File: src/rtl/cam_mode_controller_if.sv
// Purpose: bundles the IR/camera inputs and mode/drive outputs of cam_mode_controller.
// Latency: none, signal container only.
// Backpressure: none, all signals are level-sampled every cycle.
interface cam_mode_controller_if #(
  parameter int CMD_W = 8
);
  logic [CMD_W-1:0] ir_button;
  logic [2:0]       cam_direction;
  logic [1:0]       speed;
  logic             orange_detected;
  logic [2:0]       ir_drive;
  logic [1:0]       state;
  logic [1:0]       cam_state;
  logic [2:0]       drive_state;
  logic             mode_reset;
  logic             search_timeout;

  modport master (
    output ir_button, cam_direction, speed, orange_detected, ir_drive,
    input  state, cam_state, drive_state, mode_reset, search_timeout
  );

  modport slave (
    input  ir_button, cam_direction, speed, orange_detected, ir_drive,
    output state, cam_state, drive_state, mode_reset, search_timeout
  );
endinterface

File: src/rtl/cam_mode_controller.sv
// Purpose: debounced IR command filter, IDLE/CAM/IR mode FSM, CAM SEARCH/FOLLOW/PAUSE sub-FSM, drive select.
// Latency: command visible CMD_HOLD cycles after first presentation; detection/lost/timeout effects 1 cycle, all outputs registered.
// Backpressure: none, inputs sampled every cycle. Optional macro CAM_SEARCH_TIMEOUT_EN enables the SEARCH timeout.
module cam_mode_controller #(
  parameter int               CMD_W          = 8,
  parameter logic [CMD_W-1:0] CMD_CAM        = 8'h0F,
  parameter logic [CMD_W-1:0] CMD_IR         = 8'h13,
  parameter logic [CMD_W-1:0] CMD_IDLE       = 8'h10,
  parameter int               CMD_HOLD       = 4,
  parameter int               LOST_HOLD      = 16,
  parameter int               SEARCH_TIMEOUT = 1000
) (
  input logic                  clk_50,
  input logic                  reset_n,
  cam_mode_controller_if.slave bus
);

  localparam int CNT_W  = $clog2(CMD_HOLD + 1);
  localparam int LOST_W = $clog2(LOST_HOLD + 1);

  typedef enum logic [1:0] {ST_IDLE = 2'b00, ST_CAM = 2'b01, ST_IR = 2'b10} mode_e;
  typedef enum logic [1:0] {CS_SEARCH = 2'b00, CS_FOLLOW = 2'b01, CS_PAUSE = 2'b11} cam_e;

  localparam logic [2:0] DRV_STOP   = 3'b000;
  localparam logic [2:0] DRV_LEFT   = 3'b001;
  localparam logic [2:0] DRV_RIGHT  = 3'b010;
  localparam logic [2:0] DRV_SLOW   = 3'b011;
  localparam logic [2:0] DRV_MEDIUM = 3'b100;
  localparam logic [2:0] DRV_FAST   = 3'b101;

  logic [CMD_W-1:0]  last_code;
  logic [CNT_W-1:0]  cmd_cnt, cmd_cnt_nxt;
  logic              accept;
  mode_e             state_q, state_nxt;
  cam_e              cam_q, cam_nxt;
  logic [2:0]        drive_q, drive_nxt;
  logic              mode_reset_q, mode_reset_nxt;
  logic [LOST_W-1:0] lost_cnt, lost_nxt;

`ifdef CAM_SEARCH_TIMEOUT_EN
  localparam int SRCH_W = $clog2(SEARCH_TIMEOUT + 1);
  logic [SRCH_W-1:0] srch_cnt, srch_nxt;
  logic              timeout_q, timeout_nxt;
`else
  logic unused_search_timeout;
  assign unused_search_timeout = (SEARCH_TIMEOUT > 0);
`endif

  // Camera steering in FOLLOW: sideways turns, or speed-graded forward when target is ahead.
  function automatic logic [2:0] follow_drive(input logic [2:0] dir, input logic [1:0] spd);
    logic [2:0] d;
    d = DRV_STOP;
    case (dir)
      3'b001: d = DRV_LEFT;
      3'b010: d = DRV_RIGHT;
      3'b011: begin
        case (spd)
          2'b00:   d = DRV_SLOW;
          2'b01:   d = DRV_MEDIUM;
          2'b10:   d = DRV_FAST;
          default: d = DRV_STOP;
        endcase
      end
      default: d = DRV_STOP;
    endcase
    return d;
  endfunction

  // Command filter: count consecutive identical codes, accept a known code exactly once when the count hits CMD_HOLD.
  always_comb begin
    cmd_cnt_nxt = cmd_cnt;
    accept      = 1'b0;
    if (bus.ir_button != last_code)
      cmd_cnt_nxt = CNT_W'(1);
    else if (cmd_cnt != CNT_W'(CMD_HOLD))
      cmd_cnt_nxt = cmd_cnt + CNT_W'(1);
    // A saturated counter on an unchanged code means it was already accepted.
    if ((cmd_cnt_nxt == CNT_W'(CMD_HOLD)) &&
        !((bus.ir_button == last_code) && (cmd_cnt == CNT_W'(CMD_HOLD))) &&
        ((bus.ir_button == CMD_CAM) || (bus.ir_button == CMD_IR) || (bus.ir_button == CMD_IDLE)))
      accept = 1'b1;
  end

  // Mode and CAM sub-state next-state, drive select and change pulse; accepted command has top priority.
  always_comb begin
    state_nxt = state_q;
    cam_nxt   = cam_q;
    lost_nxt  = lost_cnt;
    drive_nxt = drive_q;
`ifdef CAM_SEARCH_TIMEOUT_EN
    srch_nxt    = srch_cnt;
    timeout_nxt = timeout_q;
`endif
    if (accept) begin
      if (bus.ir_button == CMD_CAM) begin
        state_nxt = ST_CAM;
        cam_nxt   = CS_SEARCH;
        lost_nxt  = '0;
`ifdef CAM_SEARCH_TIMEOUT_EN
        srch_nxt    = '0;
        timeout_nxt = 1'b0;
`endif
      end else if (bus.ir_button == CMD_IR) begin
        state_nxt = ST_IR;
        cam_nxt   = CS_PAUSE;
      end else begin
        state_nxt = ST_IDLE;
        cam_nxt   = CS_PAUSE;
      end
    end else if (state_q == ST_CAM) begin
      case (cam_q)
        CS_SEARCH: begin
          if (bus.orange_detected) begin
            cam_nxt  = CS_FOLLOW;
            lost_nxt = '0;
`ifdef CAM_SEARCH_TIMEOUT_EN
            srch_nxt = '0;
          end else if (srch_cnt == SRCH_W'(SEARCH_TIMEOUT - 1)) begin
            cam_nxt     = CS_PAUSE;
            srch_nxt    = '0;
            timeout_nxt = 1'b1;
          end else begin
            srch_nxt = srch_cnt + SRCH_W'(1);
`endif
          end
        end
        CS_FOLLOW: begin
          if (bus.orange_detected) begin
            lost_nxt = '0;
          end else if (lost_cnt == LOST_W'(LOST_HOLD - 1)) begin
            cam_nxt  = CS_SEARCH;
            lost_nxt = '0;
`ifdef CAM_SEARCH_TIMEOUT_EN
            srch_nxt = '0;
`endif
          end else begin
            lost_nxt = lost_cnt + LOST_W'(1);
          end
        end
        default: ;
      endcase
    end

    // Drive follows the state being entered; FOLLOW without detection keeps its last command.
    case (state_nxt)
      ST_IR:  drive_nxt = (bus.ir_drive > DRV_FAST) ? DRV_STOP : bus.ir_drive;
      ST_CAM: begin
        case (cam_nxt)
          CS_SEARCH: drive_nxt = DRV_RIGHT;
          CS_FOLLOW: if (bus.orange_detected)
                       drive_nxt = follow_drive(bus.cam_direction, bus.speed);
          default:   drive_nxt = DRV_STOP;
        endcase
      end
      default: drive_nxt = DRV_STOP;
    endcase

    mode_reset_nxt = (state_nxt != state_q) || (cam_nxt != cam_q);
  end

  // Registered filter, FSM state and outputs.
  always_ff @(posedge clk_50 or negedge reset_n) begin
    if (!reset_n) begin
      last_code    <= '0;
      cmd_cnt      <= '0;
      state_q      <= ST_IDLE;
      cam_q        <= CS_PAUSE;
      drive_q      <= DRV_STOP;
      mode_reset_q <= 1'b0;
      lost_cnt     <= '0;
    end else begin
      last_code    <= bus.ir_button;
      cmd_cnt      <= cmd_cnt_nxt;
      state_q      <= state_nxt;
      cam_q        <= cam_nxt;
      drive_q      <= drive_nxt;
      mode_reset_q <= mode_reset_nxt;
      lost_cnt     <= lost_nxt;
    end
  end

`ifdef CAM_SEARCH_TIMEOUT_EN
  // SEARCH cycle counter and sticky timeout flag.
  always_ff @(posedge clk_50 or negedge reset_n) begin
    if (!reset_n) begin
      srch_cnt  <= '0;
      timeout_q <= 1'b0;
    end else begin
      srch_cnt  <= srch_nxt;
      timeout_q <= timeout_nxt;
    end
  end
  assign bus.search_timeout = timeout_q;
`else
  assign bus.search_timeout = 1'b0;
`endif

  assign bus.state       = state_q;
  assign bus.cam_state   = cam_q;
  assign bus.drive_state = drive_q;
  assign bus.mode_reset  = mode_reset_q;

endmodule

File: src/flat_wrapper.sv
// flat-port wrapper written by rule: the top's interface ports become plain ports
module cam_mode_controller_flat 
#(
  parameter int               CMD_W          = 8,
  parameter logic [CMD_W-1:0] CMD_CAM        = 8'h0F,
  parameter logic [CMD_W-1:0] CMD_IR         = 8'h13,
  parameter logic [CMD_W-1:0] CMD_IDLE       = 8'h10,
  parameter int               CMD_HOLD       = 4,
  parameter int               LOST_HOLD      = 16,
  parameter int               SEARCH_TIMEOUT = 1000
)
  (clk_50, reset_n, bus_ir_button, bus_cam_direction, bus_speed, bus_orange_detected, bus_ir_drive, bus_state, bus_cam_state, bus_drive_state, bus_mode_reset, bus_search_timeout);
  cam_mode_controller_if #(.CMD_W(CMD_W)) bus_i ();
  input logic clk_50;
  input logic reset_n;
  input wire logic [$bits(bus_i.ir_button)-1:0] bus_ir_button;
  input wire logic [$bits(bus_i.cam_direction)-1:0] bus_cam_direction;
  input wire logic [$bits(bus_i.speed)-1:0] bus_speed;
  input wire logic [$bits(bus_i.orange_detected)-1:0] bus_orange_detected;
  input wire logic [$bits(bus_i.ir_drive)-1:0] bus_ir_drive;
  output wire logic [$bits(bus_i.state)-1:0] bus_state;
  output wire logic [$bits(bus_i.cam_state)-1:0] bus_cam_state;
  output wire logic [$bits(bus_i.drive_state)-1:0] bus_drive_state;
  output wire logic [$bits(bus_i.mode_reset)-1:0] bus_mode_reset;
  output wire logic [$bits(bus_i.search_timeout)-1:0] bus_search_timeout;
  assign bus_i.ir_button = bus_ir_button;
  assign bus_i.cam_direction = bus_cam_direction;
  assign bus_i.speed = bus_speed;
  assign bus_i.orange_detected = bus_orange_detected;
  assign bus_i.ir_drive = bus_ir_drive;
  assign bus_state = bus_i.state;
  assign bus_cam_state = bus_i.cam_state;
  assign bus_drive_state = bus_i.drive_state;
  assign bus_mode_reset = bus_i.mode_reset;
  assign bus_search_timeout = bus_i.search_timeout;
  cam_mode_controller #(.CMD_W(CMD_W), .CMD_CAM(CMD_CAM), .CMD_IR(CMD_IR), .CMD_IDLE(CMD_IDLE), .CMD_HOLD(CMD_HOLD), .LOST_HOLD(LOST_HOLD), .SEARCH_TIMEOUT(SEARCH_TIMEOUT)) u_core (.clk_50(clk_50), .reset_n(reset_n), .bus(bus_i));
endmodule
File: config.mk
export PLATFORM = ihp-sg13g2
export DESIGN_NAME = cam_mode_controller_flat
export DESIGN_NICKNAME = d
export VERILOG_FILES = /design/src/rtl/cam_mode_controller_if.sv /design/src/rtl/cam_mode_controller.sv /design/src/flat_wrapper.sv
export SDC_FILE = /design/constraint.sdc
export NUM_CORES = 1
export LEC_CHECK = 0
export ABC_AREA = 1
export BUFFER_PORTS_ARGS = -buffer_cell sg13g2_buf_2
export CAP_MARGIN = 5
export CORE_ASPECT_RATIO = 0.8
export CORE_UTILIZATION = 44
export DETAILED_ROUTE_END_ITERATION = 6
export GPL_TIMING_DRIVEN = 0
export PLACE_DENSITY = 0.69
export SYNTH_ARGS = -nofsm -noshare
export SYNTH_HDL_FRONTEND = slang
export SYNTH_SLANG_ARGS = --single-unit
File: constraint.sdc
create_clock -name clk_50 -period 1.2 [get_ports clk_50]
set_input_delay 0 -clock clk_50 [delete_from_list [all_inputs] [get_ports clk_50]]
set_output_delay 0 -clock clk_50 [all_outputs]
set_load 0.03 [all_outputs]
==> results.tsv, run 1 <==
metric	value	unit
max_h_tree_level	2	
n_diodes	0	
grt_pass1_vias	1348	
worst_case_setup_margin_in_the_final_layout	-0.144	ns
syn_to_final_growth	30.4	%
worstHoldPathCells	3	
design.die.area	12200	µm²
post_route_cells_drive_above_1_share	28.6	%
reg2reg_to	u_core.bus.drive_state[1]	
finalHoldWorstSlack	0.0164	ns
drt_iter0_markers	91	
worstPathArrival	1.42	ns
power.clock.fraction	20.1	%
timing.hold.worst.start	bus_ir_drive[2]	
reg2reg_from	u_core.last_code[5]	
ff2ff_setup_slack	-0.14	ns
antenna_violating_nets_post_route	0	
clock_root_buffer	sg13g2_buf_4	
p_sw	266	µW
drt_pre_antenna_iters	4	
buffer_ports.inserted	26	
postSynthAreaPerCell	14.0	µm²
combPwrFrac	10.9	%
fin_nets	266	
start_util	46.3	%
cp-start-kind	register	
seq_power_share	69.0	%
grtUsageTotal	5.67	%
outcome	finished, violations left	
min_period_over_period	112	%
drc_errors	0	
power	1.59	mW
depth_of_the_most_critical_reg_to_reg_path	14	
n_fill_cell	301	
drv_cap	0	
timing.hold.worst.class	input port to register	
vias_per_cell	5.38	
max-vdd-ir-drop	5.02	mV
synthMuxAreaShare	0	%
cts_num_sinks	24	
synth-compound-area-share	7.98	%
fin_skew	0.00259	ns
total_count_of_hold_check_failures_in_the_final_report	0	
crit_fanout	3	
synth_seq_area_share	47.0	%
post_synth_inst_count	179	
metal3_length	1.89	mm
internal-power	1.32	mW
multi_input_comb_area	1200	µm²
synth_top_area_share	47.0	%
i_o_pins	28	
timing.slew.headroom	90.5	%
mostFrequentLayoutCell	sg13g2_buf_2	
switching_share	16.8	%
setup_violations	9	
detail_route.wl_per_cell	20.2	µm
synth_cell_types	24	
netlist_top_cells_area	sg13g2_dfrbpq_1 (47%), sg13g2_nand2_1 (9.9%), sg13g2_inv_1 (5.9%)	
place_ws	-0.204	ns
vias	1317	
rsz0062_at_grt	yes	
fmax	0.744	GHz
grt_antenna_before_repair	0	
path_class	register to register	
clock_tree_from_tritoncts	built	
synthesis.yosys.warnings	1	
cts_max_path_buffers	2	
floorplan.rows	17	
failed_checks	setup timing	
period_needed	1.34	ns
synthesis.area	2500	µm²
drv_fanout	0	
synth_comb_area_leader	simple AND/OR/NAND/NOR gates	
mostFrequentLayoutCells	sg13g2_buf_2 (30), sg13g2_inv_1 (25), sg13g2_nand2_1 (25), sg13g2_dfrbpq_1 (22), sg13g2_buf_1 (21)	
grt.overflow.total	0	
grt_first_pass_wirelength	7.76	mm
clk_transition_reported_paths	0.04	ns
power.static_leakage	153	nW
wirelength_metal2	2.94	mm
ys_seq_elements	24	
postSynthNetCount	198	
metal4WireLength	113	µm
worst-slew-pin-transition	0.238	ns
hold_end	u_core.bus.drive_state[2]	
synth_top_area_cell	sg13g2_dfrbpq_1	
numCtsBuffers	5	
slew_viol_final	0	
grt_start_max_net_pins	9	
sequential_cell_area	1180	µm²
fp.dieH	102	µm
horizontal_die_dimension	119	µm
critical_path_required	1.28	ns
power_per_cell_area	487	nW/µm²
end_kind	register	
drt_wl_total	4.94	mm
synthXorXnorAreaFrac	7.55	%
gp_congestion	0.488	
clk_latency	0.19	ns
dp_hpwl	3.59	mm
fp.coreArea	5400	µm²
synth-simple-area-share	29.8	%
n_tap_cell	0	
-- stage by stage --
| stage | setup TNS [ns] | area, µm² | util (%) | std cells |
|---|---|---|---|---|
| 6_report | -1.07 | 3260 | 60.4 | 245 |
| 5_1_grt | -2.20 | 3260 | 60.4 | 245 |
| 4_1_cts | -0.810 | 3130 | 58.0 | 238 |
| 3_5_place_dp | -1.41 | 2770 | 51.4 | 210 |
| 3_3_place_gp | -1.28 | 2740 | 50.7 | 205 |
| 2_1_floorplan | -0.0519 | 2500 | - | 179 |
-- cell usage after synthesis (all sizes together) --
library cell and instances:
buf 2, o21ai 8, xor2 4, a21o 1, nand2b 4, nand3 13, nand3b 2, inv 29
nor2 18, a21oi 11, nand4 2, and2 1, nor3 5, nor4 1, dfrbpq 24, nor2b 4
xnor2 9, a221oi 1, nand2 39, tielo 1
-- flip-flops by register name, indices dropped and copies added, names as in the netlist --
signal,count
u_core.bus.cam_state,2
u_core.bus.drive_state,3
u_core.bus.mode_reset,1
u_core.bus.state,2
u_core.cmd_cnt,3
u_core.last_code,8
u_core.lost_cnt,5
-- power groups by stage --
stage	Sequential, mW	Combinational [mW]	Clock, mW
2_1_floorplan	1.11	0.0658	0
3_3_place_gp	1.11	0.127	0
3_5_place_dp	1.11	0.137	0
4_1_cts	1.09	0.160	0.330
5_1_grt	1.10	0.191	0.359
6_report	1.10	0.173	0.319
-- how the worst max path moves through the flow --
stage | startpoint | endpoint | slack [ns] | cells after the start
2_1_floorplan | u_core.last_code[2] | u_core.bus.drive_state[1] | -0.04 | 13
3_3_place_gp | u_core.last_code[2] | u_core.bus.drive_state[1] | -0.20 | 13
3_5_place_dp | u_core.last_code[2] | u_core.bus.drive_state[1] | -0.20 | 13
4_1_cts | u_core.last_code[2] | u_core.bus.drive_state[1] | -0.14 | 13
5_1_grt | u_core.last_code[1] | u_core.bus.drive_state[1] | -0.27 | 12
6_report | u_core.last_code[5] | u_core.bus.drive_state[1] | -0.14 | 14
-- area by class of cell --
type                            instances  share of cell area (%)
Multi-Input combinational cell        123                    36.8
Inverter                               29                    5.40
Clock buffer                            5                    2.23
Sequential cell                        24                    36.2
Tie cell                                1                   0.223
Buffer                                  2                   0.668
Timing Repair Buffer                   61                    18.5
-- metal layers --
layer	GRT usage, %	share of wire [%]	vias to the layer above
Metal4	0	2.3	0
Metal1	-	-	711
Metal3	8.12	38	29
Metal5	0	0	-
Metal2	15.4	59	577
-- cell families after synthesis --
logic type,after synthesis
xor+xnor,13
buf+inv,31
flops,24
other cells,1
compound gates,21
simple gates,89
-- worst max-delay path: stages (launching register included) --
cell	delay [ns]
sg13g2_dfrbpq_1	0.18
sg13g2_xnor2_1	0.09
sg13g2_nand2_2	0.08
sg13g2_buf_2	0.09
sg13g2_nor2_2	0.07
sg13g2_nand2_2	0.06
sg13g2_nor2b_2	0.08
sg13g2_nand3_1	0.16
sg13g2_buf_1	0.11
sg13g2_nand2_2	0.06
sg13g2_nand2_1	0.07
sg13g2_nand3_1	0.06
sg13g2_nand2_1	0.05
sg13g2_nand2_1	0.04
sg13g2_nand2_1	0.05
-- repair_timing --
| item | in CTS | in global routing |
|---|---|---|
| pin swaps | 11 | 14 |
| hold buffers | 9 | 0 |
| hold endpoints to repair | 9 | 0 |
| setup buffers | 14 | 12 |
| setup endpoints to repair | 9 | 12 |
| cloned | 0 | 0 |
| gates resized for setup | 12 | 17 |
No activity file was read; power rests on OpenSTA's default activity.
==> run 2, diff against run 1 <==
SETUP_SLACK_MARGIN = 0.2   (was default)
==> run 2 against run 1 <==
The run still ends with setup timing unresolved; sequential power about the same; combinational power rose by 3%; first-iteration DRC count grew 31%; die area stayed put; clock power hardly changed; maximum frequency shrank 0.99%; setup slack worse by 0.013 ns; total power grew 0.42%; non-clock buffer count is the same; clock-buffer cell count did not move; global-route usage is 0.12 points higher; critical path type unchanged; cell count did not move.
==> results.tsv, run 2 (synthesis gave the netlist of run 1 again) <==
metric	value	unit	change
fin_skew	0.00215	ns	-0.000441 ns
critical_path_buf_inv_count	3		+1
place_ws	-0.212	ns	-0.00824 ns
total_count_of_hold_check_failures_in_the_final_report	0		unchanged
floorplan.rows	17		unchanged
grtUsageTotal	5.79	%	+0.12 points
highest_layer	Metal4		
max-vdd-ir-drop	9.42	mV	+88%
path_class	register to register		
ff2ff_setup_slack	-0.16	ns	about the same
fp.coreArea	5400	µm²	unchanged
timing.slew.headroom	90.4	%	-0.15 points
max_h_tree_level	2		unchanged
slew_viol_final	0		unchanged
metal4WireLength	199	µm	+76%
critical_path.cell_chain	xnor2_1 > inv_1 > nor2_2 > nand2_2 > nor2_2 > nand3_1 > buf_4 > nand2_2 > nand2_2 > nor2_2 > nand3_1 > buf_4 > nand2b_1 > nand2_1		
end_kind	register		
dp_hpwl	3.57	mm	-0.51%
outcome	finished, violations left		
mostFrequentLayoutCells	sg13g2_buf_2 (30), sg13g2_inv_1 (25), sg13g2_dfrbpq_1 (24), sg13g2_nand2_1 (23), sg13g2_buf_1 (19)		
critical_path_required	1.28	ns	about the same
n_diodes	0		unchanged
drv_fanout	0		unchanged
post_route_cells_drive_above_1_share	31.0	%	+2.4 points
timing.hold.worst.class	input port to register		
grt.overflow.total	0		unchanged
drv_cap	0		unchanged
cts_num_sinks	24		unchanged
mostFrequentLayoutCell	sg13g2_buf_2		
numCtsBuffers	5		unchanged
clk_latency	0.19	ns	about the same
buffer_ports.inserted	26		unchanged
crit_fanout	4		+1
wirelength_metal2	2.85	mm	-3.0%
power.static_leakage	153	nW	-0.31%
cts_max_path_buffers	2		unchanged
grt_antenna_before_repair	0		unchanged
horizontal_die_dimension	119	µm	unchanged
rsz0062_at_grt	yes		
drc_errors	0		unchanged
drt_pre_antenna_iters	4		unchanged
syn_to_final_growth	31.9	%	
failed_checks	setup timing		
vias	1366		+3.7%
detail_route.wl_per_cell	20.5	µm	+2.0%
worst_case_setup_margin_in_the_final_layout	-0.158	ns	-0.0134 ns
largest_register	u_core.last_code		
fp.dieH	102	µm	unchanged
clock_tree_from_tritoncts	built		
fin_nets	266		unchanged
crit_path_top_delay_cell	sg13g2_dfrbpq_1		
finalHoldWorstSlack	0.0129	ns	-0.00348 ns
start_util	46.3	%	unchanged
worst-slew-pin-transition	0.242	ns	+0.00371 ns
clk_transition_reported_paths	0.04	ns	about the same
clock_root_buffer	sg13g2_buf_4		
n_fill_cell	289		-4.0%
antenna_violating_nets_post_route	0		unchanged
n_tap_cell	0		unchanged
setup_violations	10		+1
cp_slowest_stage_delay	0.18	ns	about the same
gp_congestion	0.488		+0.10%
power_per_cell_area	483	nW/µm²	-0.74%
drt_wl_total	5.03	mm	+2.0%
design.die.area	12200	µm²	unchanged
i_o_pins	28		unchanged
final_cell_area	3300	µm²	+1.2%
min_period_over_period	113	%	+1.1 points
cp_top_family	simple AND/OR/NAND/NOR gates		
period_needed	1.36	ns	+0.0134 ns
largest_register_ff_count	8		unchanged
metal3_length	1.98	mm	+5.3%
worstPathArrival	1.44	ns	+0.02 ns
grt_pass1_vias	1358		+0.74%
drt_iter0_markers	119		+31%
grt_start_max_net_pins	9		unchanged
vias_per_cell	5.58		+3.7%
cp-start-kind	register		
grt_first_pass_wirelength	8.01	mm	+3.2%
biggestRegsByFlops	u_core.last_code: 8 flops, u_core.lost_cnt: 5 flops		
dpl-instance-area	2780	µm²	+0.20%
fmax	0.737	GHz	-0.99%
-- run 2: through the flow --
stage               cells  total power [mW]  utilization (%)  setup TNS, ns
global route          245              1.65             61.1          -2.64
global placement      205              1.23             50.8          -1.28
floorplan             179              1.18                -        -0.0604
finish                245              1.59             61.1          -1.06
detailed placement    210              1.25             51.5          -1.46
CTS                   237              1.59             57.9         -0.902
-- run 2: final timing paths --
kind	from	to	cells after the start
max	u_core.last_code[4]	u_core.bus.drive_state[1]	14
min	bus_ir_drive[2]	u_core.bus.drive_state[2]	3
max reg2reg	u_core.last_code[4]	u_core.bus.drive_state[1]	14
min reg2reg	u_core.lost_cnt[4]	u_core.lost_cnt[4]	2
max in group asynchronous	reset_n	u_core.bus.cam_state[1]	3
min in group asynchronous	reset_n	u_core.lost_cnt[3]	3
-- run 2: power breakdown --
part	total (mW)	internal (mW)	switching (mW)
combinational	0.178	0.0835	0.0946
sequential	1.10	1.09	0.0101
clock	0.321	0.154	0.167
total	1.59	1.32	0.272
-- run 2: cell type report --
type | count | area, µm² | area share, %
Clock buffer | 5 | 72.6 | 2.20
Sequential cell | 24 | 1180 | 35.6
Buffer | 2 | 21.8 | 0.660
Inverter | 29 | 169 | 5.12
Multi-Input combinational cell | 123 | 1230 | 37.2
Timing Repair Buffer | 61 | 626 | 19.0
Tie cell | 1 | 7.26 | 0.220
-- run 2: layer usage --
| layer | up-vias | track usage, % |
|---|---|---|
| Metal5 | - | 0 |
| Metal4 | 0 | 0.267 |
| Metal3 | 39 | 8.18 |
| Metal2 | 612 | 15.6 |
| Metal1 | 715 | - |
-- run 2: repair_timing --
action | in CTS | in global routing
setup buffers | 13 | 8
hold endpoints to repair | 9 | 0
hold buffers | 9 | 0
pin swaps | 8 | 15
setup endpoints to repair | 11 | 14
resized for setup | 8 | 25
-- run 2: worst min-delay path: cells and delay by family --
family	cells	cell delay, ns
buffers and inverters	1	0.07
AOI/OAI and AO/OA	1	0.06
and+or+nand+nor	1	0.04
==> run 3, diff against run 2 <==
CTS_BUF_LIST = sg13g2_buf_4 sg13g2_buf_8   (was default)
TNS_END_PERCENT = 5   (was default)
==> run 3 against run 2 <==
The run still ends with setup timing unresolved; sequential power barely moved; critical path depth fell by 1; cell count fell by 4.1%; sequential share of layout area rose by 2.0 points; combinational power fell by 7%; total power fell by 0.59%; non-clock buffer count fell by 10; setup slack improved by 0.021 ns; critical endpoint unchanged; routed wire length fell by 5.4%; critical path type unchanged.
==> results.tsv, run 3 (synthesis gave the netlist of run 1 again) <==
metric	value	unit	change
vias	1278		-6.4%
mostFrequentLayoutCell	sg13g2_nand2_1		
floorplan.rows	17		unchanged
worstPathArrival	1.41	ns	-0.03 ns
max_h_tree_level	2		unchanged
drt_pre_antenna_iters	4		unchanged
end_kind	register		
power.static_leakage	161	nW	+5.0%
fin_nets	256		-3.8%
gp_congestion	0.491		+0.53%
detail_route.wl_per_cell	20.3	µm	-1.4%
drv_fanout	0		unchanged
critical_path.cell_chain	xnor2_1 > inv_1 > nor2_1 > nand2_2 > nor2_2 > nand3_1 > buf_4 > nand2_2 > nand2_2 > nor2_2 > nand3_1 > nand2b_1 > nand2_1		
clock_tree_from_tritoncts	built		
critical_path_depth	13		-1
clock_root_buffer	sg13g2_buf_4		
fin_skew	0.00597	ns	+0.00383 ns
timing.slew.headroom	90.5	%	+0.12 points
crit_path_end	u_core.bus.drive_state[1]		
i_o_pins	28		unchanged
post_layout_nonfiller_instances	235		-4.1%
largest_register	u_core.last_code		
grt_first_pass_wirelength	7.60	mm	-5.0%
post_route_cells_drive_above_1_share	25.1	%	-5.9 points
grt_pass1_vias	1282		-5.6%
largest_register_ff_count	8		unchanged
depth_of_the_most_critical_reg_to_reg_path	13		-1
grt.overflow.total	0		unchanged
total_count_of_hold_check_failures_in_the_final_report	0		unchanged
cp_common_cell	sg13g2_nand2_2		
cp_slowest_stage_delay	0.18	ns	about the same
slew_viol_final	0		unchanged
horizontal_die_dimension	119	µm	unchanged
rsz0062_at_grt	yes		
reg2reg_from	u_core.last_code[4]		
n_diodes	0		unchanged
failed_checks	setup timing		
cts_max_path_buffers	2		unchanged
buffer_ports.inserted	26		unchanged
fp.dieH	102	µm	unchanged
grt_antenna_before_repair	0		unchanged
drt_iter0_markers	97		-18%
setup-tns-final	-0.901	ns	+0.158 ns
outcome	finished, violations left		
numCtsBuffers	5		unchanged
fmax	0.748	GHz	+1.6%
n_tap_cell	0		unchanged
timing.critical_path.from	u_core.last_code[4]		
dp_hpwl	3.62	mm	+1.3%
timing.hold.worst.class	input port to register		
critical_path_buf_inv_count	2		-1
timing.hold.worst.start	bus_ir_drive[2]		
drv_cap	0		unchanged
reg2reg_to	u_core.bus.drive_state[1]		
design.die.area	12200	µm²	unchanged
critical_path_required	1.28	ns	about the same
cts_num_sinks	24		unchanged
cp_top_family	simple AND/OR/NAND/NOR gates		
mostFrequentLayoutCells	sg13g2_nand2_1 (28), sg13g2_inv_1 (27), sg13g2_buf_2 (27), sg13g2_dfrbpq_1 (23), sg13g2_buf_1 (16)		
power_per_cell_area	507	nW/µm²	+4.8%
drt_wl_total	4.76	mm	-5.4%
grtUsageTotal	5.57	%	-0.22 points
crit_fanout	5		+1
power	1.59	mW	-0.59%
start_util	46.3	%	unchanged
worst_case_setup_margin_in_the_final_layout	-0.137	ns	+0.0209 ns
path_class	register to register		
period_needed	1.34	ns	-0.0209 ns
grt_start_max_net_pins	9		unchanged
drc_errors	0		unchanged
crit_path_top_delay_cell	sg13g2_dfrbpq_1		
biggestRegsByFlops	u_core.last_code: 8 flops, u_core.lost_cnt: 5 flops		
ff2ff_setup_slack	-0.14	ns	+0.02 ns
antenna_violating_nets_post_route	0		unchanged
dp.cells	210		unchanged
setup_violations	9		-1
clk_transition_reported_paths	0.05	ns	about the same
vias_per_cell	5.44		-2.5%
max-vdd-ir-drop	4.51	mV	-52%
clk_latency	0.19	ns	about the same
fp.coreArea	5400	µm²	unchanged
min_period_over_period	111	%	-1.7 points
syn_to_final_growth	25.2	%	
worst-slew-pin-transition	0.239	ns	-0.00293 ns
cp-start-kind	register		
run 3: worst min-delay path, stage by stage:
cell	delay, ns
sg13g2_buf_2	0.07
sg13g2_nand3b_1	0.05
sg13g2_a21oi_1	0.06
run 3: what timing repair did:
| action | CTS | global route |
|---|---|---|
| setup buffers | 10 | 1 |
| hold buffers | 9 | 0 |
| setup endpoints to repair | 11 | 14 |
| pin swaps | 11 | 11 |
| hold endpoints to repair | 9 | 0 |
| resized for setup | 12 | 5 |
run 3: metal layers:
layer,up-vias,GRT usage [%],wire [µm]
Metal4,0,0,84
Metal1,694,-,-
Metal3,26,8.00,1840
Metal2,558,15.1,2830
Metal5,-,0,0
run 3: layout make-up:
class | instances | area, µm²
inverters | 29 | 161
plain buffers | 2 | 21.8
multi-input cells | 123 | 1190
clock buffers | 5 | 72.6
flip-flops and latches | 24 | 1180
fillers | 296 | 2270
tie cells | 1 | 7.26
repair buffers | 51 | 501
run 3: how the worst min path moves through the flow:
stage | endpoint | cells after the start
6_report | u_core.bus.drive_state[2] | 3
5_1_grt | u_core.bus.drive_state[2] | 3
4_1_cts | u_core.bus.drive_state[2] | 3
3_5_place_dp | u_core.last_code[6] | 1
3_3_place_gp | u_core.last_code[6] | 1
2_1_floorplan | u_core.last_code[0] | 0
run 3: power by group:
group	internal, mW	switching, mW
logic	0.0782	0.0881
clock network	0.154	0.169
registers	1.09	0.0104
total	1.32	0.267
run 3: through the flow:
stage | setup slack (ns) | hold slack [ns] | instance area (µm²) | utilization, %
after floorplan | -0.0363 | 0.0322 | 2500 | -
after global placement | -0.200 | 0.113 | 2740 | 50.7
after detailed placement | -0.210 | 0.118 | 2770 | 51.4
after CTS | -0.131 | 0.0131 | 3110 | 57.5
after global routing | -0.257 | 0.0219 | 3130 | 58.0
final | -0.137 | 0.0156 | 3130 | 58.0
